Note: the PDK is modified. The flow below ran on ASAP7 with modified .lib files, in which the cells' delays, pin capacitances and power were randomly rescaled. The results are therefore not those of the original ASAP7. The other PDK files (.lef, .gds, wire RC) are unchanged.

## config.mk

```make
export PLATFORM = asap7
export DESIGN_NAME = button_conditioner
export DESIGN_NICKNAME = d
export VERILOG_FILES = /design/src/rtl/btn_pkg.sv /design/src/rtl/debounce_channel.sv /design/src/rtl/button_conditioner.sv
export SDC_FILE = /design/constraint.sdc
export NUM_CORES = 1
export LEC_CHECK = 0
export ABC_AREA = 1
export BUFFER_PORTS_ARGS = -buffer_cell BUFx2_ASAP7_75t_R
export CAP_MARGIN = 20
export CORE_ASPECT_RATIO = 0.9
export CORE_MARGIN = 2.5
export CORE_UTILIZATION = 38
export CORNER = TC
export CTS_BUF_LIST = BUFx4_ASAP7_75t_R BUFx8_ASAP7_75t_R
export DETAILED_ROUTE_END_ITERATION = 16
export PLACE_DENSITY = 0.59
export SLEW_MARGIN = 20
export SYNTH_ARGS = -nofsm -noshare
export SYNTH_HDL_FRONTEND = slang
export SYNTH_SLANG_ARGS = --single-unit
export TC_NLDM_LIB_FILES = /design/modified/asap7sc7p5t_AO_RVT_TT_nldm_211120.lib /design/modified/asap7sc7p5t_INVBUF_RVT_TT_nldm_220122.lib /design/modified/asap7sc7p5t_OA_RVT_TT_nldm_211120.lib /design/modified/asap7sc7p5t_SIMPLE_RVT_TT_nldm_211120.lib /design/modified/asap7sc7p5t_SEQ_RVT_TT_nldm_220123.lib
```

## constraint.sdc

```tcl
# times in ps, capacitances in fF
create_clock -name CLK -period 513 [get_ports CLK]
set_clock_uncertainty 5 [all_clocks]
set_input_delay 25.65 -clock CLK [delete_from_list [all_inputs] [get_ports CLK]]
set_output_delay 25.65 -clock CLK [all_outputs]
set_load 0.5 [all_outputs]
```

## src/rtl/btn_pkg.sv

```systemverilog
`default_nettype none
// ============================================================================
// Module      : btn_pkg
// Description : Shared timing defaults and repeat-FSM state type for the
//               button conditioning pipeline.
// Revision    : 1.0 - initial release
// ============================================================================
package btn_pkg;

    localparam int CLK_HZ                  = 12_000_000;
    localparam int DEBOUNCE_CYCLES_DEFAULT = CLK_HZ / 100;  // 10 ms
    localparam int HOLD_CYCLES_DEFAULT     = CLK_HZ / 2;    // 0.5 s
    localparam int REPEAT_CYCLES_DEFAULT   = CLK_HZ / 10;   // 100 ms

    typedef enum logic [1:0] {
        RELEASED  = 2'd0,
        HOLD_WAIT = 2'd1,
        REPEATING = 2'd2
    } rpt_state_t;

    function automatic int max_int(input int a, input int b);
        return (a > b) ? a : b;
    endfunction

endpackage
`default_nettype wire

```

## src/rtl/debounce_channel.sv

```systemverilog
`default_nettype none
// ============================================================================
// Module      : debounce_channel
// Description : One button lane: two-flop synchroniser, polarity fix,
//               debounce counter, press/release strobes and auto-repeat FSM.
// Revision    : 1.0 - initial release
// ============================================================================
module debounce_channel
    import btn_pkg::*;
#(
    parameter logic ACTIVE_LOW      = 1'b0,
    parameter int   DEBOUNCE_CYCLES = DEBOUNCE_CYCLES_DEFAULT,
    parameter int   HOLD_CYCLES     = HOLD_CYCLES_DEFAULT,
    parameter int   REPEAT_CYCLES   = REPEAT_CYCLES_DEFAULT
) (
    input  logic clk,
    input  logic rst_n,
    input  logic i_pad,
    output logic o_level,
    output logic o_press,
    output logic o_release,
    output logic o_repeat
);

    localparam int c_deb_w = $clog2(DEBOUNCE_CYCLES + 1);
    localparam int c_rpt_w = $clog2(max_int(HOLD_CYCLES, REPEAT_CYCLES) + 1);

    localparam logic [c_deb_w-1:0] c_deb_last  = c_deb_w'(DEBOUNCE_CYCLES - 1);
    localparam logic [c_rpt_w-1:0] c_hold_last = c_rpt_w'(HOLD_CYCLES - 1);
    localparam logic [c_rpt_w-1:0] c_rep_last  = c_rpt_w'(REPEAT_CYCLES - 1);

    logic               r_sync1;
    logic               r_sync2;
    logic [c_deb_w-1:0] r_deb_cnt;
    logic               r_level;
    logic               r_press;
    logic               r_release;
    logic [c_rpt_w-1:0] r_rpt_cnt;
    rpt_state_t         r_state;
    logic               r_repeat;

    logic w_s;
    logic w_differs;
    logic w_accept;
    logic w_accept_press;
    logic w_accept_release;

    // Sync flops reset to the idle pad level so the corrected sample starts at 0.
    always_ff @(posedge clk or negedge rst_n) begin
        if (!rst_n) begin
            r_sync1 <= ACTIVE_LOW;
            r_sync2 <= ACTIVE_LOW;
        end else begin
            r_sync1 <= i_pad;
            r_sync2 <= r_sync1;
        end
    end

    assign w_s              = r_sync2 ^ ACTIVE_LOW;
    assign w_differs        = (w_s != r_level);
    assign w_accept         = w_differs && (r_deb_cnt == c_deb_last);
    assign w_accept_press   = w_accept && w_s;
    assign w_accept_release = w_accept && !w_s;

    always_ff @(posedge clk or negedge rst_n) begin
        if (!rst_n) begin
            r_deb_cnt <= '0;
            r_level   <= 1'b0;
            r_press   <= 1'b0;
            r_release <= 1'b0;
        end else begin
            r_press   <= 1'b0;
            r_release <= 1'b0;
            if (!w_differs) begin
                r_deb_cnt <= '0;
            end else if (w_accept) begin
                r_deb_cnt <= '0;
                r_level   <= w_s;
                r_press   <= w_s;
                r_release <= !w_s;
            end else if (r_deb_cnt != c_deb_last) begin
                r_deb_cnt <= r_deb_cnt + 1'b1;
            end
        end
    end

    // The counter is compared against limit-1 so the strobe, being registered,
    // lands exactly HOLD/REPEAT cycles after the press strobe.
    always_ff @(posedge clk or negedge rst_n) begin
        if (!rst_n) begin
            r_state   <= RELEASED;
            r_rpt_cnt <= '0;
            r_repeat  <= 1'b0;
        end else begin
            r_repeat <= 1'b0;
            if (w_accept_release) begin
                r_state   <= RELEASED;
                r_rpt_cnt <= '0;
            end else begin
                case (r_state)
                    RELEASED: begin
                        r_rpt_cnt <= '0;
                        if (w_accept_press) begin
                            r_state <= HOLD_WAIT;
                        end
                    end
                    HOLD_WAIT: begin
                        if (r_rpt_cnt >= c_hold_last) begin
                            r_repeat  <= 1'b1;
                            r_rpt_cnt <= '0;
                            r_state   <= REPEATING;
                        end else begin
                            r_rpt_cnt <= r_rpt_cnt + 1'b1;
                        end
                    end
                    REPEATING: begin
                        if (r_rpt_cnt >= c_rep_last) begin
                            r_repeat  <= 1'b1;
                            r_rpt_cnt <= '0;
                        end else begin
                            r_rpt_cnt <= r_rpt_cnt + 1'b1;
                        end
                    end
                    default: begin
                        r_state   <= RELEASED;
                        r_rpt_cnt <= '0;
                    end
                endcase
            end
        end
    end

    assign o_level   = r_level;
    assign o_press   = r_press;
    assign o_release = r_release;
    assign o_repeat  = r_repeat;

endmodule
`default_nettype wire

```

## src/rtl/button_conditioner.sv

```systemverilog
`default_nettype none
// ============================================================================
// Module      : button_conditioner
// Description : Synchronises, debounces and edge-detects the user buttons,
//               producing clean levels, press/release and auto-repeat strobes.
// Revision    : 1.0 - initial release
// ============================================================================
module button_conditioner
    import btn_pkg::*;
#(
    parameter int               N_BTN           = 4,
    parameter logic [N_BTN-1:0] ACTIVE_LOW_MASK = 4'b1000,
    parameter int               DEBOUNCE_CYCLES = DEBOUNCE_CYCLES_DEFAULT,
    parameter int               HOLD_CYCLES     = HOLD_CYCLES_DEFAULT,
    parameter int               REPEAT_CYCLES   = REPEAT_CYCLES_DEFAULT
) (
    input  logic             CLK,
    input  logic             RST_N,
    input  logic [N_BTN-1:0] btn_in,
    output logic [N_BTN-1:0] btn_level,
    output logic [N_BTN-1:0] btn_press,
    output logic [N_BTN-1:0] btn_release,
    output logic [N_BTN-1:0] btn_repeat
);

    for (genvar i = 0; i < N_BTN; i++) begin : g_chan
        debounce_channel #(
            .ACTIVE_LOW      (ACTIVE_LOW_MASK[i]),
            .DEBOUNCE_CYCLES (DEBOUNCE_CYCLES),
            .HOLD_CYCLES     (HOLD_CYCLES),
            .REPEAT_CYCLES   (REPEAT_CYCLES)
        ) u_chan (
            .clk       (CLK),
            .rst_n     (RST_N),
            .i_pad     (btn_in[i]),
            .o_level   (btn_level[i]),
            .o_press   (btn_press[i]),
            .o_release (btn_release[i]),
            .o_repeat  (btn_repeat[i])
        );
    end

endmodule
`default_nettype wire

```

## asap7_excerpts/config.mk

```make
# From asap7/config.mk (excerpt)
# The design's config.mk overrides what is set with ?=.
export DONT_USE_CELLS          = *x1p*_ASAP7* *xp*_ASAP7*
export DONT_USE_CELLS          += SDF* ICG*
export IO_PLACER_H             ?= M4
export IO_PLACER_V             ?= M5
export MIN_ROUTING_LAYER       ?= M2
export MIN_CLK_ROUTING_LAYER   ?= M4
export MAX_ROUTING_LAYER       ?= M7
```

## asap7_excerpts/tech.lef

```lef
# From asap7/lef/asap7_tech_1x_201209.lef (excerpt)
LAYER M1
  TYPE ROUTING ;
  DIRECTION VERTICAL ;
  PITCH 0.036 ;
  WIDTH 0.018 ;
END M1
LAYER M2
  TYPE ROUTING ;
  DIRECTION HORIZONTAL ;
  WIDTH 0.018 ;
  PITCH 0.045 0.036 ;
END M2
LAYER M3
  TYPE ROUTING ;
  DIRECTION VERTICAL ;
  PITCH 0.036 ;
  WIDTH 0.018 ;
END M3
LAYER M4
  TYPE ROUTING ;
  DIRECTION HORIZONTAL ;
  PITCH 0.048 ;
  WIDTH 0.024 ;
END M4
LAYER M5
  TYPE ROUTING ;
  DIRECTION VERTICAL ;
  PITCH 0.048 ;
  WIDTH 0.024 ;
END M5
LAYER M6
  TYPE ROUTING ;
  DIRECTION HORIZONTAL ;
  PITCH 0.064 ;
  WIDTH 0.032 ;
END M6
LAYER M7
  TYPE ROUTING ;
  DIRECTION VERTICAL ;
  PITCH 0.064 ;
  WIDTH 0.032 ;
  TYPE ROUTING ;
  DIRECTION VERTICAL ;
END M7
# From asap7/lef/asap7sc7p5t_28_R_1x_220121a.lef (excerpt)
SITE asap7sc7p5t
  CLASS CORE ;
  SIZE 0.054 BY 0.270 ;
END asap7sc7p5t
```

## asap7_excerpts/setRC.tcl

```tcl
# From asap7/setRC.tcl (excerpt)
# kohm/um and fF/um, for estimates until the routed wires are extracted.
set_layer_rc -layer M2 -resistance 4.62311E-02 -capacitance 1.84542E-01
set_layer_rc -layer M3 -resistance 3.63251E-02 -capacitance 1.53955E-01
set_layer_rc -layer M4 -resistance 2.03083E-02 -capacitance 1.89434E-01
set_layer_rc -layer M5 -resistance 1.93005E-02 -capacitance 1.71593E-01
set_layer_rc -layer M6 -resistance 1.18619E-02 -capacitance 1.76146E-01
set_layer_rc -layer M7 -resistance 1.25311E-02 -capacitance 1.47030E-01
set_wire_rc -signal -resistance 3.23151E-02 -capacitance 1.73323E-01
set_wire_rc -clock -resistance 5.13971E-02 -capacitance 1.44549E-01
```

## asap7_excerpts/modified/cells.lib

```liberty
/* Modified .lib (not the original ASAP7 values) */
/* An excerpt, not the whole library; the values are the modified ones that the flow read. Cells:
   for some kinds of gate, the type with the most instances after synthesis of run 1. Some cells of
   the worst setup path after layout of run 1 are included. Some of that path's arcs have their
   delay table, with only the index points near the path's slews and loads. Where several tables fit
   an arc's edges, the slowest sets its delay; tables that set no delay on this path are left out.
   Further tables are examples, with their first few index points only. All files have the units and
   conditions of the first. Everything else is left out. */
/* /design/modified/asap7sc7p5t_AO_RVT_TT_nldm_211120.lib (modified) */
library (asap7sc7p5t_AO_RVT_TT_nldm_211120) {
  delay_model : table_lookup;
  capacitive_load_unit (1,ff);
  leakage_power_unit : "1pW";
  time_unit : "1ps";
  voltage_unit : "1V";
  nom_voltage : 0.7;
  lu_table_template (delay_template_7x7_x1) {
    variable_1 : input_net_transition;
    variable_2 : total_output_net_capacitance;
  }
  cell (AO21x1_ASAP7_75t_R) {
    area : 0.08748;
    leakage_power () {
      value : 97.0664;
    }
    pin (Y) {
      direction : output;
      function : "(A1 * A2) + (B)";
      timing () {
        related_pin : "A1";
        timing_sense : positive_unate;
        timing_type : combinational;
        cell_rise (delay_template_7x7_x1) {
          index_1 ("5, 10");
          index_2 ("0.72, 1.44, 2.88");
          values ( \
            "23.3916, 27.9828, 36.3254", \
            "24.9459, 29.5349, 37.8699" \
          );
        }
      }
    }
    pin (A1) {
      direction : input;
      capacitance : 0.583826;
      rise_capacitance : 0.583826;
      fall_capacitance : 0.574853;
    }
    pin (A2) {
      direction : input;
      capacitance : 0.598521;
      rise_capacitance : 0.598521;
      fall_capacitance : 0.59809;
    }
    pin (B) {
      direction : input;
      capacitance : 0.599274;
      rise_capacitance : 0.592735;
      fall_capacitance : 0.599274;
    }
  }
}
/* /design/modified/asap7sc7p5t_INVBUF_RVT_TT_nldm_220122.lib (modified) */
library (asap7sc7p5t_INVBUF_RVT_TT_nldm_211120) {
  lu_table_template (delay_template_7x7_x1) {
    variable_1 : input_net_transition;
    variable_2 : total_output_net_capacitance;
  }
  cell (BUFx2_ASAP7_75t_R) {
    area : 0.0729;
    leakage_power () {
      value : 94.1339;
    }
    pin (Y) {
      direction : output;
      function : "A";
    }
    pin (A) {
      direction : input;
      capacitance : 0.59305;
      rise_capacitance : 0.59305;
      fall_capacitance : 0.592995;
    }
  }
  cell (BUFx3_ASAP7_75t_R) {
    area : 0.08748;
    pin (Y) {
      direction : output;
      function : "A";
      timing () {
        related_pin : "A";
        timing_sense : positive_unate;
        timing_type : combinational;
        cell_fall (delay_template_7x7_x1) {
          index_1 ("20, 40");
          index_2 ("11.52, 23.04");
          values ( \
            "41.7161, 57.0658", \
            "49.7495, 64.9545" \
          );
        }
      }
    }
    pin (A) {
      direction : input;
      capacitance : 0.698845;
      rise_capacitance : 0.698845;
      fall_capacitance : 0.698818;
    }
  }
  cell (INVx1_ASAP7_75t_R) {
    area : 0.04374;
    leakage_power () {
      value : 35.8112;
    }
    pin (Y) {
      direction : output;
      function : "!A";
      timing () {
        related_pin : "A";
        timing_sense : negative_unate;
        timing_type : combinational;
        cell_rise (delay_template_7x7_x1) {
          index_1 ("10, 20, 40, 80");
          index_2 ("0.72, 1.44");
          values ( \
            "8.87335, 11.8482", \
            "11.8251, 15.574", \
            "16.0037, 21.1126", \
            "21.5055, 28.6858" \
          );
        }
      }
    }
    pin (A) {
      direction : input;
      capacitance : 0.502142;
      rise_capacitance : 0.502142;
      fall_capacitance : 0.501914;
    }
  }
}
/* /design/modified/asap7sc7p5t_OA_RVT_TT_nldm_211120.lib (modified) */
library (asap7sc7p5t_OA_RVT_TT_nldm_211120) {
  lu_table_template (delay_template_7x7_x1) {
    variable_1 : input_net_transition;
    variable_2 : total_output_net_capacitance;
  }
  power_lut_template (power_template_7x7_x1) {
    variable_1 : input_transition_time;
    variable_2 : total_output_net_capacitance;
  }
  cell (OAI21x1_ASAP7_75t_R) {
    area : 0.11664;
    leakage_power () {
      value : 93.857;
    }
    pin (Y) {
      direction : output;
      function : "(!A1 * !A2) + (!B)";
      timing () {
        related_pin : "A1";
        timing_sense : negative_unate;
        timing_type : combinational;
        cell_fall (delay_template_7x7_x1) {
          index_1 ("20, 40");
          index_2 ("1.44, 2.88");
          values ( \
            "13.9072, 18.7036", \
            "17.208, 22.8555" \
          );
        }
      }
      timing () {
        related_pin : "B";
        timing_sense : negative_unate;
        timing_type : combinational;
        when : "(!A1 * A2)";
        cell_fall (delay_template_7x7_x1) {
          index_1 ("20, 40");
          index_2 ("0.72, 1.44");
          values ( \
            "13.2873, 16.0567", \
            "17.097, 20.8045" \
          );
        }
      }
      internal_power () {
        related_pin : "B";
        when : "(!A1 * A2)";
        rise_power (power_template_7x7_x1) {
          index_1 ("5, 10, 20");
          index_2 ("0.72, 1.44");
          values ( \
            "0.438621, 0.443332", \
            "0.425844, 0.434377", \
            "0.420292, 0.422786" \
          );
        }
      }
    }
    pin (A1) {
      direction : input;
      capacitance : 0.934416;
      rise_capacitance : 0.934416;
      fall_capacitance : 0.921522;
    }
    pin (A2) {
      direction : input;
      capacitance : 0.800097;
      rise_capacitance : 0.800097;
      fall_capacitance : 0.800034;
    }
    pin (B) {
      direction : input;
      capacitance : 1.05058;
      rise_capacitance : 1.04878;
      fall_capacitance : 1.05058;
    }
  }
}
/* /design/modified/asap7sc7p5t_SIMPLE_RVT_TT_nldm_211120.lib (modified) */
library (asap7sc7p5t_SIMPLE_RVT_TT_nldm_211120) {
  lu_table_template (delay_template_7x7_x1) {
    variable_1 : input_net_transition;
    variable_2 : total_output_net_capacitance;
  }
  power_lut_template (power_template_7x7_x1) {
    variable_1 : input_transition_time;
    variable_2 : total_output_net_capacitance;
  }
  cell (AND3x1_ASAP7_75t_R) {
    area : 0.08748;
    leakage_power () {
      value : 75.57;
    }
    pin (Y) {
      direction : output;
      function : "(A * B * C)";
      timing () {
        related_pin : "A";
        timing_sense : positive_unate;
        timing_type : combinational;
        cell_rise (delay_template_7x7_x1) {
          index_1 ("5, 10");
          index_2 ("0.72, 1.44");
          values ( \
            "28.6932, 33.6481", \
            "30.3907, 35.4076" \
          );
        }
      }
    }
    pin (A) {
      direction : input;
      capacitance : 0.737194;
      rise_capacitance : 0.736378;
      fall_capacitance : 0.737194;
    }
    pin (B) {
      direction : input;
      capacitance : 0.691269;
      rise_capacitance : 0.691269;
      fall_capacitance : 0.676376;
    }
    pin (C) {
      direction : input;
      capacitance : 0.690362;
      rise_capacitance : 0.690362;
      fall_capacitance : 0.674096;
    }
  }
  cell (NAND2x1_ASAP7_75t_R) {
    area : 0.08748;
    leakage_power () {
      value : 41.9683;
    }
    pin (Y) {
      direction : output;
      function : "(!A) + (!B)";
      timing () {
        related_pin : "A";
        timing_sense : negative_unate;
        timing_type : combinational;
        cell_rise (delay_template_7x7_x1) {
          index_1 ("40, 80");
          index_2 ("1.44, 2.88, 5.76");
          values ( \
            "42.0317, 53.361, 72.5779", \
            "57.8468, 72.9605, 96.8559" \
          );
        }
      }
    }
    pin (A) {
      direction : input;
      capacitance : 1.14861;
      rise_capacitance : 1.14861;
      fall_capacitance : 1.10661;
    }
    pin (B) {
      direction : input;
      capacitance : 1.14878;
      rise_capacitance : 1.14706;
      fall_capacitance : 1.14878;
    }
  }
  cell (NOR2x1_ASAP7_75t_R) {
    area : 0.08748;
    leakage_power () {
      value : 50.8789;
    }
    pin (Y) {
      direction : output;
      function : "(!A * !B)";
      timing () {
        related_pin : "B";
        timing_sense : negative_unate;
        timing_type : combinational;
        cell_rise (delay_template_7x7_x1) {
          index_1 ("10, 20, 40");
          index_2 ("0.72, 1.44, 2.88");
          values ( \
            "12.1418, 15.9117, 22.9655", \
            "15.3474, 19.7815, 27.0288", \
            "19.5945, 25.5174, 34.8257" \
          );
        }
      }
      internal_power () {
        related_pin : "B";
        rise_power (power_template_7x7_x1) {
          index_1 ("5, 10");
          index_2 ("0.72, 1.44, 2.88");
          values ( \
            "0.161938, 0.165111, 0.167392", \
            "0.156803, 0.161687, 0.163042" \
          );
        }
      }
    }
    pin (A) {
      direction : input;
      capacitance : 0.971319;
      rise_capacitance : 0.934831;
      fall_capacitance : 0.971319;
    }
    pin (B) {
      direction : input;
      capacitance : 0.986665;
      rise_capacitance : 0.986665;
      fall_capacitance : 0.984269;
    }
  }
  cell (OR3x1_ASAP7_75t_R) {
    area : 0.08748;
    leakage_power () {
      value : 48.4054;
    }
    pin (Y) {
      direction : output;
      function : "(A) + (B) + (C)";
      timing () {
        related_pin : "A";
        timing_sense : positive_unate;
        timing_type : combinational;
        cell_rise (delay_template_7x7_x1) {
          index_1 ("5, 10");
          index_2 ("0.72, 1.44");
          values ( \
            "17.2961, 21.2745", \
            "19.4745, 23.4454" \
          );
        }
      }
    }
    pin (A) {
      direction : input;
      capacitance : 0.727556;
      rise_capacitance : 0.727556;
      fall_capacitance : 0.724977;
    }
    pin (B) {
      direction : input;
      capacitance : 0.680266;
      rise_capacitance : 0.666344;
      fall_capacitance : 0.680266;
    }
    pin (C) {
      direction : input;
      capacitance : 0.680618;
      rise_capacitance : 0.665397;
      fall_capacitance : 0.680618;
    }
  }
  cell (TIEHIx1_ASAP7_75t_R) {
    area : 0.04374;
    leakage_power () {
      value : 0.394575;
    }
    pin (H) {
      direction : output;
      function : "1";
    }
  }
  cell (XOR2x2_ASAP7_75t_R) {
    area : 0.16038;
    leakage_power () {
      value : 165.114;
    }
    pin (Y) {
      direction : output;
      function : "(A * !B) + (!A * B)";
      timing () {
        related_pin : "A";
        timing_sense : positive_unate;
        timing_type : combinational;
        when : "!B";
        cell_rise (delay_template_7x7_x1) {
          index_1 ("5, 10");
          index_2 ("1.44, 2.88");
          values ( \
            "37.4037, 43.7472", \
            "39.3624, 45.7016" \
          );
        }
      }
    }
    pin (A) {
      direction : input;
      capacitance : 0.865587;
      rise_capacitance : 0.788798;
      fall_capacitance : 0.865587;
    }
    pin (B) {
      direction : input;
      capacitance : 0.913709;
      rise_capacitance : 0.913709;
      fall_capacitance : 0.906477;
    }
  }
}
/* /design/modified/asap7sc7p5t_SEQ_RVT_TT_nldm_220123.lib (modified) */
library (asap7sc7p5t_SEQ_RVT_TT_nldm_220123) {
  lu_table_template (delay_template_7x7) {
    variable_1 : input_net_transition;
    variable_2 : total_output_net_capacitance;
  }
  power_lut_template (passive_power_template_7x1) {
    variable_1 : input_transition_time;
  }
  cell (DFFASRHQNx1_ASAP7_75t_R) {
    area : 0.37908;
    leakage_power () {
      value : 150.049;
    }
    pin (QN) {
      direction : output;
      function : "IQN";
      timing () {
        related_pin : "CLK";
        timing_sense : non_unate;
        timing_type : rising_edge;
        cell_rise (delay_template_7x7) {
          index_1 ("20, 40");
          index_2 ("2.88, 5.76");
          values ( \
            "128.272, 154.081", \
            "138.472, 164.288" \
          );
        }
      }
    }
    pin (CLK) {
      direction : input;
      capacitance : 0.453641;
      rise_capacitance : 0.453641;
      fall_capacitance : 0.451874;
      internal_power () {
        when : "(!D * !RESETN * !SETN * !QN)";
        rise_power (passive_power_template_7x1) {
          index_1 ("5, 10, 20");
          values ( \
            "0.293715, 0.290519, 0.285151" \
          );
        }
      }
    }
    pin (D) {
      direction : input;
      capacitance : 0.550445;
      rise_capacitance : 0.550445;
      fall_capacitance : 0.54758;
    }
    pin (RESETN) {
      direction : input;
      capacitance : 0.724994;
      rise_capacitance : 0.724994;
      fall_capacitance : 0.722578;
    }
    pin (SETN) {
      direction : input;
      capacitance : 1.05786;
      rise_capacitance : 1.0557;
      fall_capacitance : 1.05786;
    }
    ff (IQN,IQNN) {
      clear : "!SETN";
      clocked_on : "CLK";
      next_state : "!D";
      preset : "!RESETN";
    }
  }
}
```

# results with the modified .lib
# After elaboration in Yosys (flattened, before gate mapping)
# Index checks and enable logic that the tools add are counted.
[totals]
rom_bits = 0
regBits = 192
input_bits = 6
latchBits = 0
mem_count = 0
word_cells = 192
ram_bits = 0
output_inout_bits = 16
[classes]
bitwise_logic = 1
div = 0
add_sub_neg = 8
multipliers = 0
reduce_logical = 27
muxes = 76
n_shift = 0
order_cmp = 8
n_eq_ne = 36
[ops]
columns = ["operator", "count"]
rows = [
  ["two-way mux 23 bit", 12],
  ["two-way mux 17 bit", 12],
  ["one-hot mux 23 bit (2 select lines)", 4],
  ["adder 23 x 1 -> 23 bit, second input constant", 4],
  ["greater-or-equal comparator 23 x 21 -> 1 bit, second input constant", 4],
  ["greater-or-equal comparator 23 bit, second input constant", 4],
  ["adder 17 x 1 -> 17 bit, second input constant", 4],
  ["== test 17 bit, second input constant", 4],
  ["inequality test 17 bit, second input constant", 4],
  ["two-way mux 1 bit", 28],
  ["two-way mux 2 bit", 12],
  ["inequality test 3 x 1 -> 1 bit, second input constant", 8],
  ["one-hot mux 2 bit (3 select lines)", 4],
  ["logical AND 1 bit", 12],
  ["inequality test 3 bit, second input constant", 4],
  ["AND reduction 3 bit", 4],
  ["== test 2 x 1 -> 1 bit, second input constant", 4],
  ["== test 2 bit, second input constant", 4],
  ["zero test 2 bit", 4],
  ["inequality test 2 x 1 -> 1 bit, second input constant", 4],
  ["one-hot mux 1 bit (2 select lines)", 4],
  ["AND reduction 2 bit", 4],
  ["inequality test 1 bit", 4],
  ["zero test 1 bit", 3],
  ["NOT 1 bit", 1],
]

# Logic depth before layout (Yosys ltp)
# Gate-level depths: netlist of run 1.
[logic_depth]
depth_word = 7
ltp_mapped = 13
depth_no_buf = 13

# Hierarchy
# A second synthesis of run 1 with hierarchy kept.
[hier_totals]
hier_cells = 1419
area_unflattened_um2 = 188.884
[modules_own_cells]
columns = ["mod", "n_inst", "area_per_inst_um2", "seq_area_each_um2", "cells_each"]
rows = [
  ["debounce_channel at g_chan[1].u_chan ...", 2, 48.099, 18.196, 370],
  ["debounce_channel at g_chan[3].u_chan", 1, 46.539, 18.196, 347],
  ["debounce_channel at g_chan[0].u_chan", 1, 46.146, 18.196, 332],
]

# Worst setup path before layout of run 1
# OpenSTA, ideal clock, no wires.
[synth_path]
path_type = "flip-flop to flip-flop"
startpoint = "register g_chan[0].u_chan.r_sync2"
endpoint = "register g_chan[0].u_chan.r_rpt_cnt[20]"
t_arrival_ps = 432.6
t_required_ps = 461.9
setup_ps = 46.1
n_path_buf = 1
synth_period_minus_slack_ps = 483.8
path_slack_ps = 29.2
stages_incl_launch_ff = 13
path_cell_list = "DFFASRHQNx1 INVx4 NOR2x1 NOR2x2 INVx6 NAND2x2 NOR2x2 NAND2x1 OAI21x1 INVx2 OAI21x1 BUFx12f NOR2x2"
[synth_via]
elab_chain_len = 4
word_cells_on_any_way = 5
classes_between = "1 x eq/ne; 1 x mux; 3 x reduce/logical"
[synth_rtl]
columns = ["item", "line_no", "source"]
rows = [
  ["start, declared", "debounce_channel.sv:33", "logic r_sync2;"],
  ["start signal, assigned", "debounce_channel.sv:55", "r_sync2 <= r_sync1;"],
  ["inequality test 1 bit", "debounce_channel.sv:60", "assign w_differs = (w_s != r_level);"],
  ["logical AND 1 bit", "debounce_channel.sv:61", "assign w_accept = w_differs && (r_deb_cnt == c_deb_last);"],
  ["logical AND 1 bit (*)", "debounce_channel.sv:63", "assign w_accept_release = w_accept && !w_s;"],
  ["two-way mux 23 bit (*)", "debounce_channel.sv:96", "if (w_accept_release) begin"],
  ["end signal, assigned", "debounce_channel.sv:113", "r_rpt_cnt <= r_rpt_cnt + 1'b1;"],
  ["end signal, assigned", "debounce_channel.sv:121", "r_rpt_cnt <= r_rpt_cnt + 1'b1;"],
  ["end, declared", "debounce_channel.sv:38", "logic [c_rpt_w-1:0] r_rpt_cnt;"],
]
# Every way passes the cells marked *; elsewhere a longest branch is shown, timed or not.
# A chain may end at the register's enable or synchronous reset.

# Worst setup path in the final report of run 1
[layout_path]
startpoint = "register g_chan[0].u_chan.r_rpt_cnt[0]"
endpoint = "register g_chan[0].u_chan.r_rpt_cnt[19]"
[layout_via]
elab_chain_len = 4
word_cells_on_any_way = 7
classes_between = "1 x add/sub; 2 x order compare; 4 x mux"
[layout_rtl]
columns = ["item", "line_no", "source"]
rows = [
  ["adder 23 x 1 -> 23 bit (tied with other cells)", "debounce_channel.sv:113, debounce_channel.sv:121", ""],
  ["two-way mux 23 bit, on equally long branches", "debounce_channel.sv:117, debounce_channel.sv:108", ""],
  ["one-hot mux 23 bit (2 select lines) (*)", "debounce_channel.sv:100", "case (r_state)"],
  ["two-way mux 23 bit (*)", "debounce_channel.sv:96", ""],
]
# Marks and branches as above.

# Cells and area after synthesis of run 1, for the excerpt's cell types
[synth_cells_by_type]
columns = ["cell_type", "count", "total_area_um2"]
rows = [
  ["INVx1", 342, 14.959],
  ["NOR2x1", 251, 21.957],
  ["DFFASRHQNx1", 192, 72.783],
  ["OAI21x1", 131, 15.280],
  ["AND3x1", 97, 8.486],
  ["NAND2x1", 72, 6.299],
  ["AO21x1", 44, 3.849],
  ["XOR2x2", 40, 6.415],
  ["BUFx2", 23, 1.677],
  ["OR3x1", 17, 1.487],
  ["BUFx3", 7, 0.612],
  ["TIEHIx1", 1, 0.044],
  ["types not in the excerpt (23)", 246, 29.860],
  ["total", 1463, 183.708],
]

# Worst setup path after layout of run 1, arc by arc
# With extracted wires. A load is pins plus wire; the timer also models wire resistance, so a delay can differ from the table's value at that load.
[layout_launch]
path_type = "flip-flop to flip-flop"
launch_clk_at_ps = 87.0
[layout_arcs]
columns = ["cell_type", "pins", "edges", "input_wire_delay_ps", "input_slew_ps", "fanout", "load_fF", "arc_delay_ps"]
rows = [
  ["DFFASRHQNx1", "CLK -> QN", "rise -> rise", 0.0, 24.4, 3, 3.45, 135.5],
  ["NOR2x2", "A -> Y", "rise -> fall", 0.3, 82.0, 6, 5.04, 44.7],
  ["NAND2x1", "A -> Y", "fall -> rise", 0.5, 48.6, 2, 1.90, 49.2],
  ["NOR2x1", "A -> Y", "rise -> fall", 0.2, 52.5, 4, 3.56, 41.9],
  ["INVx2", "A -> Y", "fall -> rise", 0.3, 47.4, 4, 3.87, 24.5],
  ["OAI21x1", "A1 -> Y", "rise -> fall", 0.4, 29.9, 2, 2.41, 18.9],
  ["NOR2x1", "B -> Y", "fall -> rise", 0.2, 25.0, 2, 2.19, 25.2],
  ["OAI21x1", "A1 -> Y", "rise -> fall", 0.1, 33.2, 2, 2.15, 18.7],
  ["BUFx3", "A -> Y", "fall -> fall", 0.1, 22.4, 7, 13.45, 44.0],
  ["INVx1", "A -> Y", "fall -> rise", 2.7, 45.5, 1, 1.11, 19.7],
  ["OAI21x1", "B -> Y", "rise -> fall", 0.1, 22.1, 1, 0.53, 12.9],
  ["INVx1", "A -> Y", "fall -> rise", 0.0, 13.2, 1, 0.60, 9.3],
]
[layout_capture]
t_arrival_ps = 536.5
t_required_ps = 564.1
path_slack_ps = 27.6

# results with the modified .lib
==> out/metrics.cfg, run 1 <==
[place]
place_hpwl_microns=2160
gp_congestion=0.548
io_buffers=21

[hold_path]
hp-class=input pin to async pin

[setup_path]
crit_family=simple AND/OR/NAND/NOR gates
critPathBufInv=4
timing.rr.end=g_chan[0].u_chan.r_rpt_cnt[19]
path_max_fanout=7
reg2reg_depth=11
start_kind=register
arrival_ps=537
crit_top_cell=OAI21x1
path_cells=NOR2x2 > NAND2x1 > NOR2x1 > INVx2 > OAI21x1 > NOR2x1 > OAI21x1 > BUFx3 > INVx1 > OAI21x1 > INVx1
cp-end-kind=register
worst_path_max_delay_cell=DFFASRHQNx1
required_ps=564
critical_path_class=register to register
timing.rr.start=g_chan[0].u_chan.r_rpt_cnt[0]
r2r_slack_ps=28
max_stage_delay_ps=135

[pwr]
p_leak_nw=95.2
p_per_area_nw_per_um2=3170
ir_drop_mv=1.53

[sta]
tightestPinTransition_ps=179
slew_headroom=0.440
tns_ps=0
hold_violations=0
setup_viol=0
maxSlewViolCount=0
clock.fmax_mhz=2060
rsz0062_at_grt=false
min_period_ps=485
finalCritPeriodShare=0.946

[grt]
grt_max_degree=74
overflow=0
grt_pass1_wl_microns=5010
grt_pass1_vias=10997
track_usage=0.0508

[cts]
clk_latency_ps=89
clock_sinks=192
cts_root_buffer=BUFx8
cts_made_buffers=17
cts_tree=done
clk_pin_slew_ps=26
cts_buffer_depth=2
cts_htree_levels=4

[routing]
wl_per_cell_microns=1.53
num_vias=11567
wl_microns=2900
drtIter0Drc=170
routed_via_density=6.11
drtPass1Iterations=4
ant_nets=0
drcViolationCount=0

[floorplan]
die_w_microns=28.2
die_area_sq_um=729
initial_core_util=0.387
rows=76
ios=22
design.core.area_sq_um=474
die_h_microns=25.9

[cells_and_area]
area_growth_pct=12.6
fin_util=0.436
nNetsFinal=1735
num_antenna_cells=0
drive_above_1_share=0.188

[logic_synthesis]
syn-cell-area_sq_um=184
netlist_top_cells_area=DFFASRHQNx1 40%, NOR2x1 12%, OAI21x1 8.3%
synthCells=1463
ys_warn_count=1
yosys.area.top_type=DFFASRHQNx1
synth.distinct_cells=35
ys_seq_elements=192
ys_seq_area_frac=0.396
synth_top_cell_area_share=0.396
synth.avg_cell_area_sq_um=0.126

[job]
maxCapViolCount=0

[status]
run_status=finished, final reports clean

## flip-flops by register name (all words and copies together), names as in the netlist
signal,flops
g_chan.u_chan.r_rpt_cnt,92
g_chan.u_chan.r_deb_cnt,68
g_chan.u_chan.r_state,8
g_chan.u_chan.o_level,4
g_chan.u_chan.o_press,4
g_chan.u_chan.o_release,4
g_chan.u_chan.o_repeat,4
g_chan.u_chan.r_sync1,4
g_chan.u_chan.r_sync2,4
## kinds of logic (layout without fill, tap and decap cells)
family                    count (synthesis)  in the layout  share of synthesized area
and+or+nand+nor                         588            588                      0.314
xor gates and xnor gates                 46             46                     0.0402
buffers and inverters                   400            488                      0.108
AOI/OAI and AO/OA                       236            236                      0.141
other                                     1            192                   0.000238
DFF                                     192            192                      0.396
## per-stage QoR
stage               hold WS (ps)  area, sq um  power (mW)  std cells  setup WS, ps
detailed placement          12.6          199       0.319       1836          27.7
CTS                         15.3          207       0.667       1894          25.3
floorplan                  -28.2          192       0.306       1654          29.2
global route                17.6          207       0.684       1894          7.60
finish                      21.4          207       0.656       1894          27.6
global placement            12.0          199       0.319       1836          31.8
## cells in the final DEF (no fill, tap or decap), types with 5 or more instances in the layout
cell type    count
NOR2x1         251
AND4x1          15
DFFASRHQNx1    192
OAI22x1          7
XOR2x2          40
AO21x1          44
NOR2x2          61
BUFx3           41
BUFx8           18
OR3x1           17
INVx2           18
OA21x2          35
OR4x1           13
BUFx6f           5
BUFx2           45
OAI21x1        131
AND3x1          97
TIEHIx1        192
NOR3x1          20
AOI21x1         17
INVx1          343
NAND2x1         72
AND2x2          29
XNOR2x2          6
## worst reg2reg max path: cells and delay by family, from the launching register on
kind,cells,stage delay [ps]
AO/OA/AOI/OAI,3,51
flip-flops,1,135
AND/OR/NAND/NOR,4,162
buffers and inverters,4,101
## timing repair
action / CTS / global route
setup buffers: 0 / 0
hold endpoints to repair: 90 / 0
hold buffers: 26 / 0
## power breakdown
group          total [mW]  leakage [nW]  switching (mW)  internal, mW
Sequential          0.275          14.2         0.00269         0.272
Combinational      0.0397          76.5          0.0292        0.0104
Clock               0.341          4.43           0.179         0.162
Total               0.656          95.2           0.211         0.445
## worst max path at each step
stage / cells past startpoint / start / to / slack (ps)
4_1_cts: 11 / g_chan[0].u_chan.r_rpt_cnt[0] / g_chan[0].u_chan.r_rpt_cnt[19] / 25
3_5_place_dp: 10 / g_chan[2].u_chan.r_rpt_cnt[0] / g_chan[2].u_chan.r_rpt_cnt[19] / 28
6_report: 11 / g_chan[0].u_chan.r_rpt_cnt[0] / g_chan[0].u_chan.r_rpt_cnt[19] / 28
5_1_grt: 11 / g_chan[0].u_chan.r_rpt_cnt[0] / g_chan[0].u_chan.r_rpt_cnt[19] / 8
2_1_floorplan: 12 / g_chan[0].u_chan.r_sync2 / g_chan[0].u_chan.r_rpt_cnt[20] / 29
3_3_place_gp: 10 / g_chan[2].u_chan.r_rpt_cnt[0] / g_chan[2].u_chan.r_rpt_cnt[19] / 32
## cell usage after synthesis
library cell and instances:
AND2x2 29, AND3x1 97, AND3x2 2, AND3x4 1
AND4x1 15, AND5x1 1, AO21x1 44, AOI21x1 17
BUFx12f 3, BUFx2 23, BUFx3 7, BUFx4f 1
BUFx6f 2, DFFASRHQNx1 192, INVx1 342, INVx2 18
INVx4 3, INVx6 1, NAND2x1 72, NAND2x2 4
NAND3x1 3, NOR2x1 251, NOR2x2 61, NOR3x1 20
NOR3x2 1, OA211x2 2, OA21x2 35, OAI21x1 131
OAI22x1 7, OR2x2 1, OR3x1 17, OR4x1 13
TIEHIx1 1, XNOR2x2 6, XOR2x2 40
## layout make-up
| cell class | instances | area, sq um |
|---|---|---|
| clock buffer | 17 | 2.97 |
| clock inverter | 15 | 3.11 |
| fill | 2452 | 267 |
| inverter | 364 | 16.4 |
| multi-input combinational | 870 | 91.0 |
| sequential | 192 | 72.8 |
| tap | 152 | 4.43 |
| tie | 192 | 8.40 |
| timing repair buffer | 92 | 7.77 |
## layer usage
metal,share of wire,wire [microns],GRT usage
M7,0,0,0
M6,0.00069,2,0
M5,0.018,51,0.0135
M4,0.051,147,0.0150
M3,0.49,1410,0.0983
M2,0.45,1290,0.121
(Power assumes the default switching activity.)
==> inputs of run 2 (changes only) <==
--- a/config.mk
+++ b/config.mk
@@ -18,5 +18,7 @@
 export SLEW_MARGIN = 20
 export SYNTH_ARGS = -nofsm -noshare
 export SYNTH_HDL_FRONTEND = slang
+export SYNTH_HIERARCHICAL = 1
+export SYNTH_MINIMUM_KEEP_SIZE = 0
 export SYNTH_SLANG_ARGS = --single-unit
 export TC_NLDM_LIB_FILES = /design/modified/asap7sc7p5t_AO_RVT_TT_nldm_211120.lib /design/modified/asap7sc7p5t_INVBUF_RVT_TT_nldm_220122.lib /design/modified/asap7sc7p5t_OA_RVT_TT_nldm_211120.lib /design/modified/asap7sc7p5t_SIMPLE_RVT_TT_nldm_211120.lib /design/modified/asap7sc7p5t_SEQ_RVT_TT_nldm_220123.lib
# results with the modified .lib
==> out/metrics.cfg, run 2 <==
[status]
run_status=finished, final reports clean

[setup_path]
worst_path_max_delay_cell=DFFASRHQNx1
crit_family=simple AND/OR/NAND/NOR gates
arrival_ps=538  ; about the same
start_kind=register
critical_path_class=register to register
reg2reg_depth=11  ; unchanged
max_stage_delay_ps=130  ; -5 ps
path_cells=NOR2x2 > NAND2x2 > NOR2x2 > INVx4 > NOR2x2 > INVx3 > OAI21x1 > OAI21x1 > OAI21x1 > BUFx3 > NOR3x1
path_max_fanout=6  ; -1
cp.depth=11  ; unchanged
required_ps=560  ; -4 ps
critPathBufInv=3  ; -1
cp-end-kind=register

[routing]
drcViolationCount=0  ; unchanged
wl_per_cell_microns=1.59  ; +3.4%
wl_m4_microns=167  ; +14%
m3_length_microns=1440  ; +2.3%
wl_microns=3010  ; +3.7%
highest_layer=M5
drtIter0Drc=206  ; +21%
num_vias=11825  ; +2.2%
wl_m2_microns=1350  ; +4.6%
ant_nets=0  ; unchanged
drtPass1Iterations=4  ; unchanged
routed_via_density=6.23  ; +2.0%

[logic_synthesis]
ys_seq_elements=192  ; unchanged
synthFlopType=DFFASRHQNx1
ys_seq_area_frac=0.385  ; -0.0109
ys_warn_count=36  ; +35
synth.distinct_cells=38  ; +8.6%
syn-cell-area_sq_um=189  ; +2.8%
synthCells=1419  ; -3.0%
synth_most_common_cell=INVx1
synthArstFlopShare=1.00  ; unchanged
synth_commonest_cells=316 x INVx1, 249 x NOR2x1, 192 x DFFASRHQNx1
netlist_top_cells_area=DFFASRHQNx1 39%, NOR2x1 12%, INVx1 7.3%
synth.avg_cell_area_sq_um=0.133  ; +6.0%
synth_top_cell_area_share=0.385  ; -0.0109
yosys.area.top_type=DFFASRHQNx1

[pwr]
p_leak_nw=101  ; +6.5%
ir_drop_mv=1.46  ; -4.2%
p_total_uw=660  ; +0.57%
p_per_area_nw_per_um2=3060  ; -3.4%

[sta]
postLayoutSetupSlackWorst_ps=21.8  ; -5.78 ps
tns_ps=0  ; unchanged
min_period_ps=491  ; +5.78 ps
slew_headroom=0.385  ; -0.0549
finalCritPeriodShare=0.957  ; +0.0113
setup_viol=0  ; unchanged
rsz0062_at_grt=false
hold_violations=0  ; unchanged
clock.fmax_mhz=2040  ; -1.2%
maxSlewViolCount=0  ; unchanged
tightestPinTransition_ps=197  ; +17.6 ps
hold_ws_ps=19.9  ; -1.49 ps

[job]
maxCapViolCount=0  ; unchanged

[cells_and_area]
final_cells=1899  ; +0.26%
area_growth_pct=14.0
largest_reg_flops=92  ; unchanged
multi_input_area_sq_um=97.2  ; +6.8%
fin_util=0.442  ; +0.00595
nNetsFinal=1738  ; +0.17%
fillers=2478  ; +1.1%
drive_above_1_share=0.217  ; +0.0295
stdcell_area_sq_um=215  ; +4.1%
largest_register=g_chan.u_chan/r_rpt_cnt
num_antenna_cells=0  ; unchanged
layout_commonest_cell=INVx1
final_cell_mix=315 x INVx1, 249 x NOR2x1, 192 x DFFASRHQNx1, 192 x TIEHIx1, 109 x OAI21x1
layout.area.seq_sq_um=72.8  ; unchanged
top_regs=g_chan.u_chan/r_rpt_cnt: 92 flops, g_chan.u_chan/r_deb_cnt: 68 flops, g_chan.u_chan/r_state: 8 flops

[cts]
clk_pin_slew_ps=24  ; -2 ps
cts_made_buffers=17  ; unchanged
clock_sinks=192  ; unchanged
clk_latency_ps=89  ; about the same
cts_htree_levels=4  ; unchanged
cts_tree=done
cts_root_buffer=BUFx8
cts_buffer_depth=2  ; unchanged

[grt]
overflow=0  ; unchanged
track_usage=0.0513  ; +0.000489
grt_max_degree=87  ; +18%
grt_pass1_vias=11044  ; +0.43%
grt_pass1_wl_microns=5130  ; +2.5%

[place]
gp_congestion=0.556  ; +1.5%
placed_area_sq_um=207  ; +4.2%
io_buffers=21  ; unchanged
place_hpwl_microns=2260  ; +4.6%
post-place-ws_ps=10.3  ; -17.3 ps
place_inst=1837  ; +0.054%

[floorplan]
die_area_sq_um=745  ; +2.3%
die_w_microns=28.5  ; +1.1%
rows=77  ; +1.3%
die_h_microns=26.2  ; +1.1%
ios=22  ; unchanged
design.core.area_sq_um=487  ; +2.7%
initial_core_util=0.388  ; about the same

[hold_path]
hp-class=input pin to async pin

-- run 2: cell count changes after synthesis, sizes merged, moves of 3 or more --
cell and change:
NAND2 -21, TIEHI +3, AOI21 +8, OR4 +4, NOR3 +68, NOR2 -27, AND3 -28, XOR2 -3
INV -18, OA21 +9, OAI21 -22, BUF -17
-- run 2: layout make-up --
| type | count | area share |
|---|---|---|
| Inverter | 346 | 0.0738 |
| Multi-Input combinational cell | 858 | 0.451 |
| Timing Repair Buffer | 125 | 0.0497 |
| Sequential cell | 192 | 0.338 |
| Tap cell | 154 | 0.0208 |
| Tie cell | 192 | 0.0390 |
| Clock inverter | 13 | 0.0122 |
| Clock buffer | 19 | 0.0154 |
-- run 2: tightest hold or removal path, stage by stage --
cell    delay [ps]
BUFx2           16
BUFx2           20
BUFx2           20
BUFx2           21
BUFx6f          21
BUFx3           55
-- run 2: final timing paths --
check	start	endpoint	slack (ps)
setup / recovery	g_chan[0].u_chan/r_rpt_cnt[1]	g_chan[0].u_chan/r_rpt_cnt[4]	22
hold / removal	RST_N	g_chan[1].u_chan/r_deb_cnt[14]	20
setup reg to reg	g_chan[0].u_chan/r_rpt_cnt[1]	g_chan[0].u_chan/r_rpt_cnt[4]	22
hold reg to reg	g_chan[0].u_chan/r_sync1	g_chan[0].u_chan/r_sync2	70
max in group asynchronous	RST_N	g_chan[3].u_chan/r_sync1	351
min in group CLK	btn_in[2]	g_chan[2].u_chan/r_sync1	25
-- run 2: layer usage --
layer | vias to the layer above | global-route usage
M7 | - | 0
M1 | 4799 | -
M6 | 0 | 0
M3 | 300 | 0.0998
M5 | 0 | 0.0124
M2 | 6685 | 0.122
M4 | 41 | 0.0155
-- run 2: where the power goes --
part	internal [mW]	total (mW)	switching, mW
logic	0.0122	0.0405	0.0282
clock network	0.175	0.345	0.170
registers	0.272	0.275	0.00244
-- run 2: what timing repair did --
item                                   in CTS  in global routing
hold buffers                               27                  0
setup buffers                               0                  3
endpoints found under the hold margin      90                  0
setup endpoints to repair                   0                 10
-- run 2: cells by family (layout without fill, tap and decap cells) --
logic type	count (synthesis)	count (layout)	share of synthesized area
DFF	192	192	0.385
xor gates and xnor gates	45	45	0.0382
AOI/OAI and AO/OA	231	231	0.134
other	4	192	0.000926
and+or+nand+nor	582	582	0.342
buffers and inverters	365	503	0.0991
==> inputs of run 3 (changes only) <==
--- a/config.mk
+++ b/config.mk
@@ -10,11 +10,12 @@
 export CAP_MARGIN = 20
 export CORE_ASPECT_RATIO = 0.9
 export CORE_MARGIN = 2.5
-export CORE_UTILIZATION = 38
+export CORE_UTILIZATION = 64
 export CORNER = TC
 export CTS_BUF_LIST = BUFx4_ASAP7_75t_R BUFx8_ASAP7_75t_R
 export DETAILED_ROUTE_END_ITERATION = 16
-export PLACE_DENSITY = 0.59
+export PLACE_DENSITY_LB_ADDON = 0.15
+export SKIP_CTS_REPAIR_TIMING = 1
 export SLEW_MARGIN = 20
 export SYNTH_ARGS = -nofsm -noshare
 export SYNTH_HDL_FRONTEND = slang
# results with the modified .lib
==> out/metrics.cfg, run 3 (synthesis results as in run 2) <==
[cells_and_area]
layout_commonest_cell=INVx1
largest_reg_flops=92  ; unchanged
nNetsFinal=1726  ; -0.69%
area_growth_pct=12.2
top_regs=g_chan.u_chan/r_rpt_cnt: 92 flops, g_chan.u_chan/r_deb_cnt: 68 flops, g_chan.u_chan/r_state: 8 flops
drive_above_1_share=0.209  ; -0.00794
largest_register=g_chan.u_chan/r_rpt_cnt
final_cell_mix=317 x INVx1, 249 x NOR2x1, 192 x DFFASRHQNx1, 192 x TIEHIx1, 109 x OAI21x1
num_antenna_cells=0  ; unchanged

[routing]
drcViolationCount=0  ; unchanged
routed_via_density=6.44  ; +3.5%
ant_nets=0  ; unchanged
wl_microns=2930  ; -2.5%
wl_m2_microns=1160  ; -14%
wl_per_cell_microns=1.59  ; +0.17%
wl_m4_microns=216  ; +29%
drtIter0Drc=188  ; -8.7%
drtPass1Iterations=5  ; +1
num_vias=11907  ; +0.69%
m3_length_microns=1540  ; +6.5%

[place]
io_buffers=21  ; unchanged
place_hpwl_microns=2230  ; -1.3%
post-place-ws_ps=20.9  ; +10.5 ps
gp_congestion=0.567  ; +2.0%

[floorplan]
initial_core_util=0.657  ; +0.270
rows=59  ; -23%
die_w_microns=23.1  ; -19%
ios=22  ; unchanged
design.core.area_sq_um=287  ; -41%
die_area_sq_um=492  ; -34%
die_h_microns=21.3  ; -19%

[pwr]
switching_share=0.290  ; -0.0135
p_total_uw=633  ; -4.1%
intPower_uw=449  ; -2.2%
p_comb_frac=0.062  ; about the same
ir_drop_mv=2.32  ; +58%
p_per_area_nw_per_um2=2980  ; -2.5%
power_switching_uw=184  ; -8.4%
clkPwrFrac=0.504  ; -0.018
seqPwrFrac=0.434  ; +0.018
p_leak_nw=99.5  ; -1.9%

[sta]
slew_headroom=0.565  ; +0.180
postLayoutSetupSlackWorst_ps=21.8  ; -0.0472 ps
min_period_ps=491  ; +0.0472 ps
maxSlewViolCount=0  ; unchanged
setup_viol=0  ; unchanged
finalCritPeriodShare=0.958  ; about the same
rsz0062_at_grt=false
tightestPinTransition_ps=139  ; -57.7 ps
hold_violations=0  ; unchanged
clock.fmax_mhz=2040  ; about the same
tns_ps=0  ; unchanged

[setup_path]
arrival_ps=554  ; +16 ps
start_kind=register
r2r_slack_ps=22  ; about the same
critical_path_class=register to register
worst_path_max_delay_cell=DFFASRHQNx1
reg2reg_depth=11  ; unchanged
crit_family=simple AND/OR/NAND/NOR gates
critPathBufInv=3  ; unchanged
max_stage_delay_ps=138  ; +7 ps
path_cells=NOR2x2 > NAND2x2 > NOR2x2 > INVx4 > NOR2x2 > INVx3 > OAI21x1 > OAI21x1 > OAI21x1 > BUFx6f > NOR3x1
timing.rr.start=g_chan[0].u_chan/r_rpt_cnt[0]
cp-end-kind=register
path_max_fanout=8  ; +2
timing.rr.end=g_chan[0].u_chan/r_rpt_cnt[3]
required_ps=576  ; +16 ps

[cts]
cts_made_buffers=17  ; unchanged
clock_sinks=192  ; unchanged
cts_tree=done
clk_pin_slew_ps=24  ; about the same
cts_htree_levels=4  ; unchanged
clk_latency_ps=104  ; +15 ps
cts_root_buffer=BUFx4
cts_buffer_depth=2  ; unchanged

[hold_path]
hp-class=input pin to register
hold_end=g_chan[2].u_chan/r_sync1
hold_depth=6
min_from=btn_in[2]

[grt]
grt_pass1_vias=11182  ; +1.2%
overflow=0  ; unchanged
grt_pass1_wl_microns=5000  ; -2.5%
grt_max_degree=73  ; -16%
track_usage=0.0734  ; +0.0221

[job]
maxCapViolCount=0  ; unchanged

[status]
run_status=finished, final reports clean

-- run 3: changes by cell type in the layout (fill, tap and decap cells not counted), sizes merged --
cell / before / now
BUF: 144 / 132
CKINVDC: 6 / 2
INV: 353 / 354
-- run 3: power groups by stage --
stage / clock, mW / sequential [mW] / combinational (mW)
6_report: 0.319 / 0.275 / 0.0394
5_1_grt: 0.336 / 0.275 / 0.0426
4_1_cts: 0.323 / 0.275 / 0.0347
3_5_place_dp: 0 / 0.284 / 0.0347
3_3_place_gp: 0 / 0.284 / 0.0343
2_1_floorplan: 0 / 0.284 / 0.0218
-- run 3: worst max path at each step --
stage                                  start                              to  cells after the start  slack (ps)
3_3_place_gp   g_chan[0].u_chan/r_rpt_cnt[0]  g_chan[0].u_chan/r_rpt_cnt[19]                     11          28
4_1_cts        g_chan[2].u_chan/r_deb_cnt[1]   g_chan[2].u_chan/r_rpt_cnt[3]                      9          22
6_report       g_chan[0].u_chan/r_rpt_cnt[0]   g_chan[0].u_chan/r_rpt_cnt[3]                     11          22
5_1_grt        g_chan[0].u_chan/r_rpt_cnt[0]   g_chan[0].u_chan/r_rpt_cnt[3]                     11           3
2_1_floorplan  g_chan[1].u_chan/r_deb_cnt[0]  g_chan[1].u_chan/r_deb_cnt[11]                     11          23
3_5_place_dp   g_chan[0].u_chan/r_rpt_cnt[0]  g_chan[0].u_chan/r_rpt_cnt[15]                     11          21
-- run 3: worst reg2reg max path, stage delays in order, from the launching register on --
cell         delay, ps
DFFASRHQNx1        138
NOR2x2              40
NAND2x2             45
NOR2x2              31
INVx4               16
NOR2x2              22
INVx3               15
OAI21x1             25
OAI21x1             32
OAI21x1             26
BUFx6f              40
NOR3x1              22
-- run 3: per-layer routing --
metal | track usage | vias to the layer above | part of all wire
M1 | - | 4771 | -
M6 | 0 | 0 | 0
M2 | 0.175 | 6613 | 0.39
M5 | 0.0107 | 0 | 0.0078
M4 | 0.0146 | 22 | 0.074
M3 | 0.155 | 501 | 0.52
M7 | 0 | - | 0
-- run 3: through the flow --
step / area [sq um] / cells / hold WS [ps] / utilization
4_1_cts: 210 / 1823 / -102 / 0.731
3_5_place_dp: 206 / 1794 / 16.7 / 0.715
2_1_floorplan: 197 / 1607 / -28.2 / -
5_1_grt: 212 / 1848 / 3.81 / 0.738
3_3_place_gp: 206 / 1794 / 17.5 / 0.715
6_report: 212 / 1848 / 10.9 / 0.738
-- run 3: final cells by class --
class	instances	area, sq um
Clock inverter	10	1.31
Inverter	346	15.9
Timing Repair Buffer	113	9.74
Clock buffer	19	3.25
Sequential cell	192	72.8
Tap cell	118	3.44
Fill cell	1498	75.3
Tie cell	192	8.40
Multi-Input combinational cell	858	97.2
